The PDK used here is ASAP7 with modified .lib files: the timing, capacitance and power values were changed, while the .lef, .gds and wire RC files are unchanged. All results below are for the modified .lib, and differ from what the original PDK gives.

==> src/rtl/mem_wb_stage_pkg.sv <==
// Shared pipeline definitions for the MEM/WB stage: widths, special registers
// and the writeback-select encoding.
package mem_wb_stage_pkg;

  localparam int WB_DATA_W = 32;
  localparam int WB_ADDR_W = 5;
  localparam int WB_RA_REG = 31;
  localparam int WB_CNT_W  = 32;
  localparam int ZERO_REG  = 0;

  typedef enum logic [1:0] {
    WB_ALU  = 2'd0,
    WB_MEM  = 2'd1,
    WB_LINK = 2'd2
  } wb_sel_e;

  // A link instruction always writes PC+4, whatever memToReg says.
  function automatic wb_sel_e wb_sel_of(input logic is_jal, input logic mem_to_reg);
    if (is_jal)     return WB_LINK;
    if (mem_to_reg) return WB_MEM;
    return WB_ALU;
  endfunction

endpackage

==> src/rtl/mem_wb_stage_wb_select_mux.sv <==
// Writeback data mux: picks ALU result, load data or link address.
module wb_select_mux
  import mem_wb_stage_pkg::*;
#(
  parameter int DATA_W = WB_DATA_W
) (
  input  wb_sel_e             sel_i,
  input  logic [DATA_W-1:0]   alu_i,
  input  logic [DATA_W-1:0]   mem_i,
  input  logic [DATA_W-1:0]   link_i,
  output logic [DATA_W-1:0]   data_o
);

  always_comb begin
    // NOTE: assigning a default before the case keeps this block free of latches.
    data_o = alu_i;
    case (sel_i)
      WB_MEM:  data_o = mem_i;
      WB_LINK: data_o = link_i;
      default: data_o = alu_i;
    endcase
  end

endmodule

==> src/rtl/mem_wb_stage.sv <==
// MEM/WB pipeline register and register-file writeback driver with stall,
// flush, $0 write suppression and a retired-instruction counter.
// Optional same-cycle read bypass ports are added when WB_BYPASS_EN is defined.
module mem_wb_stage
  import mem_wb_stage_pkg::*;
#(
  parameter int DATA_W = WB_DATA_W,
  parameter int ADDR_W = WB_ADDR_W,
  parameter int RA_REG = WB_RA_REG,
  parameter int CNT_W  = WB_CNT_W
) (
  input  logic              clk,
  input  logic              rst,
  input  logic              stall,
  input  logic              flush,
  input  logic              memValid,
  input  logic              memRegWrite,
  input  logic              memToReg,
  input  logic              memIsJal,
  input  logic [ADDR_W-1:0] memDst,
  input  logic [DATA_W-1:0] memAluRes,
  input  logic [DATA_W-1:0] memLoadData,
  input  logic [DATA_W-1:0] memPcPlus4,
  output logic [ADDR_W-1:0] adrW,
  output logic              writeEn,
  output logic [DATA_W-1:0] inW,
  output logic              wbValid,
  output logic [CNT_W-1:0]  retired
`ifdef WB_BYPASS_EN
  ,
  input  logic [ADDR_W-1:0] rdAdrA,
  input  logic [ADDR_W-1:0] rdAdrB,
  input  logic [DATA_W-1:0] rfOutA,
  input  logic [DATA_W-1:0] rfOutB,
  output logic [DATA_W-1:0] fwdA,
  output logic [DATA_W-1:0] fwdB
`endif
);

  logic              valid_q,     valid_d;
  logic              reg_write_q, reg_write_d;
  logic [ADDR_W-1:0] dst_q,       dst_d;
  logic [DATA_W-1:0] data_q,      data_d;
  logic [CNT_W-1:0]  retired_q,   retired_d;
  logic [DATA_W-1:0] cap_data;

  wb_select_mux #(
    .DATA_W (DATA_W)
  ) u_wb_select_mux (
    .sel_i  (wb_sel_of(memIsJal, memToReg)),
    .alu_i  (memAluRes),
    .mem_i  (memLoadData),
    .link_i (memPcPlus4),
    .data_o (cap_data)
  );

  // Flush beats stall; on flush the data registers simply hold.
  always_comb begin
    valid_d     = valid_q;
    reg_write_d = reg_write_q;
    dst_d       = dst_q;
    data_d      = data_q;
    if (flush) begin
      valid_d     = 1'b0;
      reg_write_d = 1'b0;
    end else if (!stall) begin
      valid_d     = memValid;
      reg_write_d = memValid & memRegWrite;
      dst_d       = memIsJal ? ADDR_W'(RA_REG) : memDst;
      data_d      = cap_data;
    end
  end

  // An instruction retires when it leaves WB, i.e. a valid slot that is not held.
  always_comb begin
    retired_d = retired_q;
    if (valid_q && !stall) begin
      retired_d = retired_q + CNT_W'(1);
    end
  end

  always_ff @(posedge clk) begin
    // NOTE: sequential state uses non-blocking assignments so every register
    // samples pre-edge values regardless of statement order.
    if (rst) begin
      valid_q     <= 1'b0;
      reg_write_q <= 1'b0;
      dst_q       <= '0;
      data_q      <= '0;
      retired_q   <= '0;
    end else begin
      valid_q     <= valid_d;
      reg_write_q <= reg_write_d;
      dst_q       <= dst_d;
      data_q      <= data_d;
      retired_q   <= retired_d;
    end
  end

  assign adrW    = dst_q;
  assign inW     = data_q;
  assign wbValid = valid_q;
  assign retired = retired_q;
  assign writeEn = reg_write_q & valid_q & (dst_q != ADDR_W'(ZERO_REG));

`ifdef WB_BYPASS_EN
  assign fwdA = (writeEn && (rdAdrA == adrW)) ? inW : rfOutA;
  assign fwdB = (writeEn && (rdAdrB == adrW)) ? inW : rfOutB;
`endif

endmodule

==> config.mk <==
export PLATFORM = asap7
export DESIGN_NAME = mem_wb_stage
export DESIGN_NICKNAME = d
export VERILOG_FILES = /design/src/rtl/mem_wb_stage_pkg.sv /design/src/rtl/mem_wb_stage_wb_select_mux.sv /design/src/rtl/mem_wb_stage.sv
export SDC_FILE = /design/constraint.sdc
export NUM_CORES = 1
export LEC_CHECK = 0
export ABC_CLOCK_PERIOD_IN_PS = 300
export BC_NLDM_LIB_FILES = /design/modified/asap7sc7p5t_AO_RVT_FF_nldm_211120.lib /design/modified/asap7sc7p5t_INVBUF_RVT_FF_nldm_220122.lib /design/modified/asap7sc7p5t_OA_RVT_FF_nldm_211120.lib /design/modified/asap7sc7p5t_SIMPLE_RVT_FF_nldm_211120.lib /design/modified/asap7sc7p5t_SEQ_RVT_FF_nldm_220123.lib
export BUFFER_PORTS_ARGS = -buffer_cell BUFx4_ASAP7_75t_R
export CELL_PAD_IN_SITES_DETAIL_PLACEMENT = 0
export CELL_PAD_IN_SITES_GLOBAL_PLACEMENT = 1
export CORE_ASPECT_RATIO = 1.25
export CORE_MARGIN = 1.2
export CORE_UTILIZATION = 39
export CORNER = BC
export CTS_BUF_LIST = BUFx16f_ASAP7_75t_R
export DETAILED_ROUTE_END_ITERATION = 8
export PLACE_DENSITY = 0.8
export SLEW_MARGIN = 10
export SYNTH_ARGS = -nofsm -noshare
export SYNTH_HDL_FRONTEND = slang
export SYNTH_HIERARCHICAL = 1
export SYNTH_MINIMUM_KEEP_SIZE = 0
export SYNTH_SLANG_ARGS = --single-unit
==> constraint.sdc <==
# times in ps, capacitances in fF
create_clock -name clk -period 300 [get_ports clk]
set_input_delay 30 -clock clk [delete_from_list [all_inputs] [get_ports clk]]
set_output_delay 30 -clock clk [all_outputs]
set_load 1 [all_outputs]
==> asap7_excerpts/config.mk <==
# From asap7/config.mk (excerpt)
# The design's config.mk overrides what is set with ?=.
export DONT_USE_CELLS          = *x1p*_ASAP7* *xp*_ASAP7*
export DONT_USE_CELLS          += SDF* ICG*
export IO_PLACER_H             ?= M4
export IO_PLACER_V             ?= M5
export PLACE_DENSITY ?= 0.60
export MIN_ROUTING_LAYER       ?= M2
export MIN_CLK_ROUTING_LAYER   ?= M4
export MAX_ROUTING_LAYER       ?= M7
==> asap7_excerpts/tech.lef <==
# From asap7/lef/asap7_tech_1x_201209.lef (excerpt)
LAYER M1
  TYPE ROUTING ;
  DIRECTION VERTICAL ;
  PITCH 0.036 ;
  WIDTH 0.018 ;
END M1
LAYER M2
  TYPE ROUTING ;
  DIRECTION HORIZONTAL ;
  WIDTH 0.018 ;
  PITCH 0.045 0.036 ;
END M2
LAYER M3
  TYPE ROUTING ;
  DIRECTION VERTICAL ;
  PITCH 0.036 ;
  WIDTH 0.018 ;
END M3
LAYER M4
  TYPE ROUTING ;
  DIRECTION HORIZONTAL ;
  PITCH 0.048 ;
  WIDTH 0.024 ;
END M4
LAYER M5
  TYPE ROUTING ;
  DIRECTION VERTICAL ;
  PITCH 0.048 ;
  WIDTH 0.024 ;
END M5
LAYER M6
  TYPE ROUTING ;
  DIRECTION HORIZONTAL ;
  PITCH 0.064 ;
  WIDTH 0.032 ;
END M6
LAYER M7
  TYPE ROUTING ;
  DIRECTION VERTICAL ;
  PITCH 0.064 ;
  WIDTH 0.032 ;
  TYPE ROUTING ;
  DIRECTION VERTICAL ;
END M7
# From asap7/lef/asap7sc7p5t_28_R_1x_220121a.lef (excerpt)
SITE asap7sc7p5t
  CLASS CORE ;
  SIZE 0.054 BY 0.270 ;
END asap7sc7p5t
==> asap7_excerpts/setRC.tcl <==
# From asap7/setRC.tcl (excerpt)
# Resistance in kohm and capacitance in fF, per um of wire. Final timing uses extracted values instead.
set_layer_rc -layer M2 -resistance 4.62311E-02 -capacitance 1.84542E-01
set_layer_rc -layer M3 -resistance 3.63251E-02 -capacitance 1.53955E-01
set_layer_rc -layer M4 -resistance 2.03083E-02 -capacitance 1.89434E-01
set_layer_rc -layer M5 -resistance 1.93005E-02 -capacitance 1.71593E-01
set_layer_rc -layer M6 -resistance 1.18619E-02 -capacitance 1.76146E-01
set_layer_rc -layer M7 -resistance 1.25311E-02 -capacitance 1.47030E-01
set_wire_rc -signal -resistance 3.23151E-02 -capacitance 1.73323E-01
set_wire_rc -clock -resistance 5.13971E-02 -capacitance 1.44549E-01
==> asap7_excerpts/modified/cells.lib <==
/* modified .lib (not the original values) */
/* Excerpt of the modified library that the flow read. It holds, for a selection of cell families,
   the type with the most instances after synthesis. Some cells of the worst setup path after layout
   are included. Delay tables are given for some arcs of that path, cut to the rows and columns near
   its slews and loads. Further tables are examples, with their first few index points only. Units
   and nominal conditions, the same in each file, are given once. Other cells, attributes and tables
   are omitted. */
/* /design/modified/asap7sc7p5t_AO_RVT_FF_nldm_211120.lib (modified) */
library (asap7sc7p5t_AO_RVT_FF_nldm_211120) {
  delay_model : table_lookup;
  capacitive_load_unit (1,ff);
  leakage_power_unit : "1pW";
  time_unit : "1ps";
  voltage_unit : "1V";
  nom_voltage : 0.77;
  lu_table_template (delay_template_7x7_x1) {
    variable_1 : input_net_transition;
    variable_2 : total_output_net_capacitance;
  }
  cell (AOI21x1_ASAP7_75t_R) {
    area : 0.11664;
    leakage_power () {
      value : 113.918;
    }
    pin (Y) {
      direction : output;
      function : "(!A1 * !B) + (!A2 * !B)";
      max_capacitance : 23.04;
      timing () {
        related_pin : "A1";
        timing_sense : negative_unate;
        timing_type : combinational;
        cell_rise (delay_template_7x7_x1) {
          index_1 ("5, 10");
          index_2 ("0.36, 0.72, 1.44");
          values ( \
            "5.31164, 6.23389, 7.99109", \
            "6.14843, 7.17368, 8.96132" \
          );
        }
      }
    }
    pin (A1) {
      direction : input;
      capacitance : 0.967036;
    }
    pin (A2) {
      direction : input;
      capacitance : 0.850021;
    }
    pin (B) {
      direction : input;
      capacitance : 0.968464;
    }
  }
}
/* /design/modified/asap7sc7p5t_INVBUF_RVT_FF_nldm_220122.lib (modified) */
library (asap7sc7p5t_INVBUF_RVT_FF_nldm_211120) {
  lu_table_template (delay_template_7x7_x1) {
    variable_1 : input_net_transition;
    variable_2 : total_output_net_capacitance;
  }
  cell (BUFx2_ASAP7_75t_R) {
    area : 0.0729;
    leakage_power () {
      value : 103.505;
    }
    pin (Y) {
      direction : output;
      function : "A";
      max_capacitance : 92.16;
      timing () {
        related_pin : "A";
        timing_sense : positive_unate;
        timing_type : combinational;
        cell_rise (delay_template_7x7_x1) {
          index_1 ("5, 10, 20");
          index_2 ("1.44, 2.88, 5.76");
          values ( \
            "13.7313, 16.206, 20.5942", \
            "15.3813, 17.8496, 22.2405", \
            "18.3052, 20.7582, 25.1379" \
          );
        }
      }
    }
    pin (A) {
      direction : input;
      capacitance : 0.467404;
    }
  }
  cell (INVx1_ASAP7_75t_R) {
    area : 0.04374;
    leakage_power () {
      value : 40.7702;
    }
    pin (Y) {
      direction : output;
      function : "!A";
      max_capacitance : 46.08;
      timing () {
        related_pin : "A";
        timing_sense : negative_unate;
        timing_type : combinational;
        cell_rise (delay_template_7x7_x1) {
          index_1 ("5, 10");
          index_2 ("0.72, 1.44");
          values ( \
            "5.45694, 7.53187", \
            "7.00985, 9.29875" \
          );
        }
      }
    }
    pin (A) {
      direction : input;
      capacitance : 0.451253;
    }
  }
}
/* /design/modified/asap7sc7p5t_OA_RVT_FF_nldm_211120.lib (modified) */
library (asap7sc7p5t_OA_RVT_FF_nldm_211120) {
  lu_table_template (delay_template_7x7_x1) {
    variable_1 : input_net_transition;
    variable_2 : total_output_net_capacitance;
  }
  power_lut_template (power_template_7x7_x1) {
    variable_1 : input_transition_time;
    variable_2 : total_output_net_capacitance;
  }
  cell (OA211x2_ASAP7_75t_R) {
    area : 0.11664;
    leakage_power () {
      value : 147.226;
    }
    pin (Y) {
      direction : output;
      function : "(A1 * B * C) + (A2 * B * C)";
      max_capacitance : 92.16;
      timing () {
        related_pin : "A1";
        timing_sense : positive_unate;
        timing_type : combinational;
        cell_rise (delay_template_7x7_x1) {
          index_1 ("5, 10, 20");
          index_2 ("1.44, 2.88, 5.76");
          values ( \
            "17.6167, 20.2416, 24.5769", \
            "18.9086, 21.4464, 25.8026", \
            "21.396, 23.9954, 28.3352" \
          );
        }
      }
      internal_power () {
        related_pin : "C";
        when : "(!A1 * A2 * B)";
        rise_power (power_template_7x7_x1) {
          index_1 ("5, 10, 20");
          index_2 ("1.44, 2.88");
          values ( \
            "0.324107, 0.33258", \
            "0.321102, 0.329288", \
            "0.317371, 0.324287" \
          );
        }
      }
    }
    pin (A1) {
      direction : input;
      capacitance : 0.400463;
    }
    pin (A2) {
      direction : input;
      capacitance : 0.42211;
    }
    pin (B) {
      direction : input;
      capacitance : 0.323393;
    }
    pin (C) {
      direction : input;
      capacitance : 0.330973;
    }
  }
}
/* /design/modified/asap7sc7p5t_SIMPLE_RVT_FF_nldm_211120.lib (modified) */
library (asap7sc7p5t_SIMPLE_RVT_FF_nldm_250407) {
  lu_table_template (delay_template_7x7) {
    variable_1 : input_net_transition;
    variable_2 : total_output_net_capacitance;
  }
  power_lut_template (power_template_7x7) {
    variable_1 : input_transition_time;
    variable_2 : total_output_net_capacitance;
  }
  cell (AND2x2_ASAP7_75t_R) {
    area : 0.08748;
    pin (Y) {
      direction : output;
      function : "(A * B)";
      max_capacitance : 92.16;
      timing () {
        related_pin : "B";
        timing_sense : positive_unate;
        timing_type : combinational;
        cell_rise (delay_template_7x7) {
          index_1 ("5, 10");
          index_2 ("1.44, 2.88");
          values ( \
            "14.2615, 16.7227", \
            "15.6873, 18.1377" \
          );
        }
      }
    }
    pin (A) {
      direction : input;
      capacitance : 0.559872;
    }
    pin (B) {
      direction : input;
      capacitance : 0.571241;
    }
  }
  cell (AND3x1_ASAP7_75t_R) {
    area : 0.08748;
    cell_leakage_power : 125.74;
    leakage_power () {
      value : 125.74;
    }
    pin (Y) {
      direction : output;
      function : "(A * B * C)";
      max_capacitance : 46.08;
    }
    pin (A) {
      direction : input;
      capacitance : 0.646789;
    }
    pin (B) {
      direction : input;
      capacitance : 0.606323;
    }
    pin (C) {
      direction : input;
      capacitance : 0.638963;
    }
  }
  cell (NAND2x1_ASAP7_75t_R) {
    area : 0.08748;
    cell_leakage_power : 94.9296;
    leakage_power () {
      value : 94.9296;
    }
    pin (Y) {
      direction : output;
      function : "(!A) + (!B)";
      max_capacitance : 46.08;
      timing () {
        related_pin : "A";
        timing_sense : negative_unate;
        timing_type : combinational;
        cell_rise (delay_template_7x7) {
          index_1 ("5, 10, 20");
          index_2 ("0.72, 1.44");
          values ( \
            "8.91818, 11.2208", \
            "10.8031, 13.1194", \
            "14.1384, 16.8945" \
          );
        }
      }
      internal_power () {
        related_pin : "B";
        rise_power (power_template_7x7) {
          index_1 ("5, 10");
          index_2 ("0.72, 1.44, 2.88");
          values ( \
            "0.264172, 0.288825, 0.311383", \
            "0.24094, 0.26233, 0.287209" \
          );
        }
      }
    }
    pin (A) {
      direction : input;
      capacitance : 1.02503;
    }
    pin (B) {
      direction : input;
      capacitance : 1.02652;
    }
  }
  cell (NOR2x1_ASAP7_75t_R) {
    area : 0.08748;
    cell_leakage_power : 77.9839;
    leakage_power () {
      value : 77.9839;
    }
    pin (Y) {
      direction : output;
      function : "(!A * !B)";
      max_capacitance : 46.08;
      timing () {
        related_pin : "A";
        timing_sense : negative_unate;
        timing_type : combinational;
        cell_rise (delay_template_7x7) {
          index_1 ("5, 10");
          index_2 ("0.72, 1.44");
          values ( \
            "6.31528, 8.07355", \
            "7.44964, 9.26403" \
          );
        }
      }
    }
    pin (A) {
      direction : input;
      capacitance : 0.904235;
    }
    pin (B) {
      direction : input;
      capacitance : 0.916478;
    }
  }
  cell (OR3x1_ASAP7_75t_R) {
    area : 0.08748;
    cell_leakage_power : 182.017;
    leakage_power () {
      value : 182.017;
    }
    pin (Y) {
      direction : output;
      function : "(A) + (B) + (C)";
      max_capacitance : 46.08;
      timing () {
        related_pin : "C";
        timing_sense : positive_unate;
        timing_type : combinational;
        cell_fall (delay_template_7x7) {
          index_1 ("10, 20, 40, 80");
          index_2 ("2.88, 5.76, 11.52");
          values ( \
            "35.9684, 45.6447, 63.5594", \
            "38.1861, 47.8708, 65.8026", \
            "41.7996, 51.6212, 69.6214", \
            "47.3272, 57.361, 75.5237" \
          );
        }
      }
    }
    pin (A) {
      direction : input;
      capacitance : 0.457587;
    }
    pin (B) {
      direction : input;
      capacitance : 0.429231;
    }
    pin (C) {
      direction : input;
      capacitance : 0.452388;
    }
  }
  cell (OR4x2_ASAP7_75t_R) {
    area : 0.11664;
    pin (Y) {
      direction : output;
      function : "(A) + (B) + (C) + (D)";
      max_capacitance : 92.16;
      timing () {
        related_pin : "C";
        timing_sense : positive_unate;
        timing_type : combinational;
        cell_fall (delay_template_7x7) {
          index_1 ("20, 40, 80, 160");
          index_2 ("2.88, 5.76, 11.52");
          values ( \
            "48.5312, 55.4021, 66.6588", \
            "52.9637, 59.8458, 71.0983", \
            "60.1172, 67.2381, 78.7339", \
            "72.4589, 79.7715, 91.5473" \
          );
        }
      }
    }
    pin (A) {
      direction : input;
      capacitance : 0.459867;
    }
    pin (B) {
      direction : input;
      capacitance : 0.429779;
    }
    pin (C) {
      direction : input;
      capacitance : 0.428178;
    }
    pin (D) {
      direction : input;
      capacitance : 0.4408;
    }
  }
  cell (OR5x1_ASAP7_75t_R) {
    area : 0.11664;
    pin (Y) {
      direction : output;
      function : "(A) + (B) + (C) + (D) + (E)";
      max_capacitance : 46.08;
      timing () {
        related_pin : "D";
        timing_sense : positive_unate;
        timing_type : combinational;
        cell_fall (delay_template_7x7) {
          index_1 ("20, 40");
          index_2 ("1.44, 2.88, 5.76");
          values ( \
            "48.18, 54.9145, 66.0564", \
            "51.8727, 58.6445, 69.7965" \
          );
        }
      }
    }
    pin (A) {
      direction : input;
      capacitance : 0.397138;
    }
    pin (B) {
      direction : input;
      capacitance : 0.365735;
    }
    pin (C) {
      direction : input;
      capacitance : 0.364332;
    }
    pin (D) {
      direction : input;
      capacitance : 0.364616;
    }
    pin (E) {
      direction : input;
      capacitance : 0.393154;
    }
  }
  cell (XNOR2x2_ASAP7_75t_R) {
    area : 0.16038;
    cell_leakage_power : 290.206;
    leakage_power () {
      value : 290.206;
    }
    pin (Y) {
      direction : output;
      function : "(A * B) + (!A * !B)";
      max_capacitance : 92.16;
      timing () {
        related_pin : "B";
        timing_sense : non_unate;
        timing_type : combinational;
        cell_rise (delay_template_7x7) {
          index_1 ("10, 20, 40, 80");
          index_2 ("1.44, 2.88, 5.76");
          values ( \
            "26.75, 29.5373, 34.5396", \
            "29.9902, 32.7758, 37.7819", \
            "34.4203, 37.2087, 42.2174", \
            "40.8178, 43.6206, 48.6301" \
          );
        }
      }
    }
    pin (A) {
      direction : input;
      capacitance : 0.919904;
    }
    pin (B) {
      direction : input;
      capacitance : 0.862189;
    }
  }
}
/* /design/modified/asap7sc7p5t_SEQ_RVT_FF_nldm_220123.lib (modified) */
library (asap7sc7p5t_SEQ_RVT_FF_nldm_220123) {
  lu_table_template (delay_template_7x7) {
    variable_1 : input_net_transition;
    variable_2 : total_output_net_capacitance;
  }
  power_lut_template (passive_power_template_7x1) {
    variable_1 : input_transition_time;
  }
  cell (DFFHQNx1_ASAP7_75t_R) {
    area : 0.2916;
    leakage_power () {
      value : 284.819;
    }
    pin (QN) {
      direction : output;
      function : "IQN";
      max_capacitance : 46.08;
      timing () {
        related_pin : "CLK";
        timing_sense : non_unate;
        timing_type : rising_edge;
        cell_fall (delay_template_7x7) {
          index_1 ("5, 10");
          index_2 ("0.72, 1.44, 2.88");
          values ( \
            "37.6986, 41.8731, 48.6316", \
            "39.4828, 43.661, 50.4211" \
          );
        }
      }
    }
    pin (CLK) {
      direction : input;
      capacitance : 0.469809;
      internal_power () {
        when : "(!D * !QN)";
        fall_power (passive_power_template_7x1) {
          index_1 ("5, 10, 20");
          values ( \
            "1.24819, 1.23812, 1.22915" \
          );
        }
      }
    }
    pin (D) {
      direction : input;
      capacitance : 0.559215;
    }
    ff (IQN,IQNN) {
      clocked_on : "CLK";
      next_state : "!D";
    }
  }
}
The following results are with the modified .lib, not the original.
=== After elaboration in Yosys (flattened, before gate mapping) ===
Index checks and enable logic that the tools add are counted.

* Bits in registers: 71
* Latch bits: 0
* Bits in writable memories: 0
* Bits in read-only memories: 0
* Input bits: 109
* Output and inout port bits: 71
* Word-level logic and storage cells: 27
* Memories kept: 0

* Add/sub/neg operators: 1
* Multiply operators: 0
* Divide/modulo/power cells: 0
* Magnitude comparators: 0
* Equal/unequal tests: 2
* Shifts and indexed selects: 0
* Muxes and demuxes: 9
* Bitwise operators: 5
* Reductions and logical operators: 5

{| class="wikitable"
|+ Operators by type and width
! operator !! number
|-
| 32-bit case mux with 2 select lines || 1
|-
| 32-bit by 1-bit adder with 32-bit output, second input constant || 1
|-
| 2-bit 2-to-1 mux || 4
|-
| 5-bit 2-to-1 mux || 1
|-
| 5-bit nonzero test || 1
|-
| 1-bit AND || 3
|-
| 1-bit 2-to-1 mux || 3
|-
| 2-bit by 1-bit equality test with 1-bit output, second input constant || 1
|-
| 2-bit equality test, second input constant || 1
|-
| 1-bit inverter || 2
|-
| 2-bit AND reduction || 1
|-
| 2-bit OR reduction || 1
|-
| 1-bit logical AND || 1
|-
| 1-bit logical NOT || 1
|}

=== Longest topological paths before layout ===
* Depth after elaboration: 6
* Mapped depth: 9
* Mapped depth without buffers: 6

=== Cells and area by module ===
The synthesis kept the hierarchy.

{| class="wikitable"
|+ Modules (own cells, without submodules)
! module !! instances !! cells each !! area an instance (µm²) !! sequential area each (µm²)
|-
| mem_wb_stage || 1 || 393 || 47.298 || 20.704
|-
| wb_select_mux || 1 || 214 || 19.829 || 0.000
|}

=== Worst setup path after synthesis ===
No wires, ideal clock.

* Path type: register to register
* From: register retired_q[1], in the netlist retired[1]
* To: register retired_q[25], in the netlist retired[25]
* Setup time: 16.4 ps
* Arrival time: 244.4 ps
* Data required time: 283.6 ps
* Path slack: 39.2 ps
* Cell stages (with the launch flop): 8
* Buffers on the path: 2
* Clock period less this slack: 260.8 ps
* Path through: DFFHQNx1 -> OR5x1 -> BUFx3 -> OR3x1 -> BUFx6f -> OR4x1 -> OR4x1 -> AOI211x1

* Word-level cells in the longest chain between the ends: 1

{| class="wikitable"
|+ RTL lines
! what !! line !! RTL
|-
| start, declared || mem_wb_stage.sv:44 || <nowiki>logic [CNT_W-1:0] retired_q, retired_d;</nowiki>
|-
| start signal, assigned || mem_wb_stage.sv:96 || <nowiki>retired_q <= retired_d;</nowiki>
|-
| 32-bit by 1-bit adder with 32-bit output || mem_wb_stage.sv:78 || <nowiki>retired_d = retired_q + CNT_W'(1);</nowiki>
|}

Every way passes these cells.
A chain may end at the register's enable or synchronous reset.

=== Worst setup path after layout ===
* From: register retired_q[1], in the netlist retired[1]
* To: register retired_q[22], in the netlist retired[22]

Same word-level chain as after synthesis.

=== Use of the excerpt's cells after synthesis ===
{| class="wikitable"
|+ Cells by type
! cell !! number !! total area (µm²)
|-
| INVx1 || 109 || 4.768
|-
| NAND2x1 || 77 || 6.736
|-
| DFFHQNx1 || 71 || 20.704
|-
| OA211x2 || 68 || 7.932
|-
| BUFx2 || 65 || 4.738
|-
| AOI21x1 || 38 || 4.432
|-
| NOR2x1 || 34 || 2.974
|-
| AND3x1 || 21 || 1.837
|-
| OR3x1 || 21 || 1.837
|-
| AND2x2 || 6 || 0.525
|-
| XNOR2x2 || 3 || 0.481
|-
| OR5x1 || 3 || 0.350
|-
| OR4x2 || 1 || 0.117
|-
| other types (15) || 90 || 9.696
|-
| all cells || 607 || 67.126
|}

=== Slew, load and delay along the final worst setup path ===
Extracted parasitics: loads include the wires, and delays are computed at the effective capacitance, not at the whole load.

* Path type: register to register
* Clock arrival at the launching flip-flop: 36.8 ps

{| class="wikitable"
|+ Arcs
! cell !! timing arc !! edges !! wire delay to the input (ps) !! input transition (ps) !! fanout !! load (fF) !! arc delay (ps)
|-
| DFFHQNx1 || CLK->QN || rise->fall || 0.0 || 8.3 || 4 || 2.64 || 48.5
|-
| OR5x1 || D->Y || fall->fall || 0.2 || 27.9 || 6 || 4.51 || 62.3
|-
| OR4x2 || C->Y || fall->fall || 0.8 || 42.5 || 7 || 4.30 || 56.5
|-
| OR3x1 || C->Y || fall->fall || 0.7 || 27.2 || 4 || 3.33 || 40.8
|-
| XNOR2x2 || B->Y || fall->rise || 0.5 || 29.0 || 1 || 0.70 || 30.5
|-
| AND2x2 || B->Y || rise->rise || 0.1 || 8.8 || 1 || 0.63 || 13.9
|}

* Arrival time: 291.8 ps
* Data required time: 326.5 ps
* Path slack: 34.8 ps

The following results are with the modified .lib, not the original.
==> impl_metrics.env <==
export IMPL_run_status="completed"
export IMPL_hold_class="in -> reg"
export IMPL_cp_slowest_cell="OR5x1"
export IMPL_clkLatencyLatePin_ps=38
export IMPL_num_io_pins=180
export IMPL_tightest_slew_ps=98.4
export IMPL_power_density_mw_per_mm2=15600
export IMPL_final_max_slew_viol_count=0
export IMPL_wl_m3_um=684
export IMPL_yosys_register_bits=71
export IMPL_fin_ws_ps=34.8
export IMPL_avgRoutedWirePerCell_um=1.85
export IMPL_syn_cell_area_um2=67.1
export IMPL_dpl_worst_slack_ps=33.0
export IMPL_layout_drive_gt1_share_pct=41.2
export IMPL_post_route_min_period_ps=265
export IMPL_fp_coreArea_um2=167
export IMPL_max_freq_mhz=3770
export IMPL_num_rows=53
export IMPL_maxSlewHeadroom_pct=69.3
export IMPL_clock_path_buffers=2
export IMPL_antenna_cells=0
export IMPL_place_congestion=0.537
export IMPL_ir_worst_vdd_mv=3.80
export IMPL_via_per_inst=6.26
export IMPL_die_h_um=17.1
export IMPL_grt_max_degree=46
export IMPL_numCtsBuffers=9
export IMPL_drtIter0Drc=75
export IMPL_regArea_um2=20.7
export IMPL_drt_first_pass_iters=3
export IMPL_worstPathRequired_ps=327
export IMPL_drc=0
export IMPL_place_area_um2=82.9
export IMPL_skew_ps=2.59
export IMPL_syn_num_nets=716
export IMPL_path_class="reg -> reg"
export IMPL_multiInputGateArea_um2=35.0
export IMPL_r2r_end="retired[22]"
export IMPL_slowest_delay_ps=62
export IMPL_regToRegStartpoint="retired[1]"
export IMPL_synthCells=607
export IMPL_route_antenna_remaining_nets=0
export IMPL_initial_core_util_pct=40.2
export IMPL_hold_ws_ps=11.1
export IMPL_path_max_fanout=7
export IMPL_period_share_pct=88.4
export IMPL_final_cell_mix="BUFx4 (179), INVx1 (110), NAND2x1 (77), DFFHQNx1 (71), OA211x2 (68)"
export IMPL_leakage_nw=84.3
export IMPL_cts_hold_buf=0
export IMPL_setup_viol_count_final=0
export IMPL_htreeDepth=3
export IMPL_reg2reg_depth=5
export IMPL_route_top_layer_used="M5"
export IMPL_rsz0062_at_grt="false"
export IMPL_start_kind="flop"
export IMPL_clockRootBuffer="BUFx16f"
export IMPL_wl_m2_um=534
export IMPL_drt_total_wl_mm=1.56
export IMPL_r2r_setup_slack_ps=35
export IMPL_wl_m4_um=221
export IMPL_cp_startpoint="retired[1]"
export IMPL_grt_ovfl_total=0
export IMPL_fillers=946
export IMPL_layout_commonest_cell="BUFx4"
export IMPL_cts_setup_buffers=0
export IMPL_hpwl_mm=1.24
export IMPL_dieArea_um2=241
export IMPL_drv_cap=0
export IMPL_cts_tree="built"
export IMPL_nets=840
export IMPL_grt_pass1_vias=5206
export IMPL_portBuffers=179
export IMPL_vias=5274
export IMPL_path_cells="OR5x1, OR4x2, OR3x1, XNOR2x2, AND2x2"
export IMPL_end_kind="flop"
export IMPL_syn2layout_area_growth_pct=29.0
export IMPL_cts_resized=0
export IMPL_grt_pass1_wl_mm=2.44
export IMPL_path_clk_slew_ps=9
export IMPL_crit_end="retired[22]"
export IMPL_final_util_pct=51.9
export IMPL_seq_area_frac_synth_pct=30.8
export IMPL_hold_violations=0
export IMPL_setup_tns_ps=0
export IMPL_die_w_um=14.1
export IMPL_cts_sinks=71
export IMPL_syn_avg_cell_area_um2=0.111
export IMPL_ys_types=28
export IMPL_design_area_um2=86.6
export IMPL_cp_data_arrival_time_ps=292
export IMPL_grtUsageTotal_pct=7.88
export IMPL_yosys_warnings=33
-- per-stage QoR --
step	instances	total power, W
2_1_floorplan	607	0.000824
3_3_place_gp	826	0.000895
3_5_place_dp	826	0.000896
4_1_cts	842	0.00136
5_1_grt	842	0.00138
6_report	842	0.00136
-- state kept, by name (all words and copies together), names as in the netlist --
register / cells
adrW: 5
inW: 32
reg_write_q: 1
retired: 32
wbValid: 1
-- cells by family after synthesis --
| logic type | count (synthesis) | synth area share (%) |
|---|---|---|
| compound gates | 158 | 26.1 |
| xor+xnor | 3 | 0.717 |
| buf+inv | 186 | 17.0 |
| flops | 71 | 30.8 |
| simple gates | 189 | 25.3 |
-- power breakdown --
group	internal (W)	total (W)	leakage, nW	switching [W]
Clock	0.000325	0.000476	4.04	0.000151
Combinational	0.000153	0.000227	58.4	0.0000737
Sequential	0.000644	0.000653	21.9	0.00000902
-- synthesized netlist by cell type, drive strengths merged --
| cell | count | area, µm² |
|---|---|---|
| AO21 | 34 | 2.97 |
| INV | 110 | 4.83 |
| AND5 | 1 | 0.117 |
| OR5 | 3 | 0.350 |
| DFFHQN | 71 | 20.7 |
| OR3 | 22 | 1.97 |
| AOI211 | 3 | 0.525 |
| AND2 | 6 | 0.525 |
| AOI21 | 38 | 4.43 |
| BUF | 76 | 6.60 |
| OR4 | 12 | 1.24 |
| OA21 | 6 | 0.612 |
| NOR2 | 34 | 2.97 |
| NAND2 | 77 | 6.74 |
| XNOR2 | 3 | 0.481 |
| OR2 | 12 | 1.14 |
| OAI21 | 9 | 1.05 |
| AND3 | 22 | 1.94 |
| OA211 | 68 | 7.93 |
-- critical path: cells and delay by family, from the launching register on --
family / cells / cell delay [ps]
flip-flops: 1 / 49
AND/OR/NAND/NOR: 4 / 174
XOR/XNOR: 1 / 31
-- how the worst min path moves through the flow --
stage	cells past startpoint	slack, ps	end	start
after floorplan	2	38	reg_write_q	flush
after global placement	1	42	retired[10]	retired[10]
after detailed placement	1	41	retired[10]	retired[10]
after CTS	2	9	retired[25]	rst
after global routing	2	9	retired[25]	rst
final	2	11	retired[25]	rst
-- final cells by class --
type,instances,area share [%]
multi-input combinational,350,40.4
sequential,71,23.9
timing repair buffer,189,22.3
inverter,110,5.57
tap,106,3.57
clock buffer,9,3.33
clock inverter,7,0.926
-- per-layer routing --
metal | track usage (%) | up-vias
M4 | 5.28 | 96
M2 | 15.0 | 2670
M5 | 4.23 | 0
M7 | 0 | -
M1 | - | 2195
M6 | 0 | 0
M3 | 14.5 | 313
Note: power is estimated with default switching activity, not from simulation.
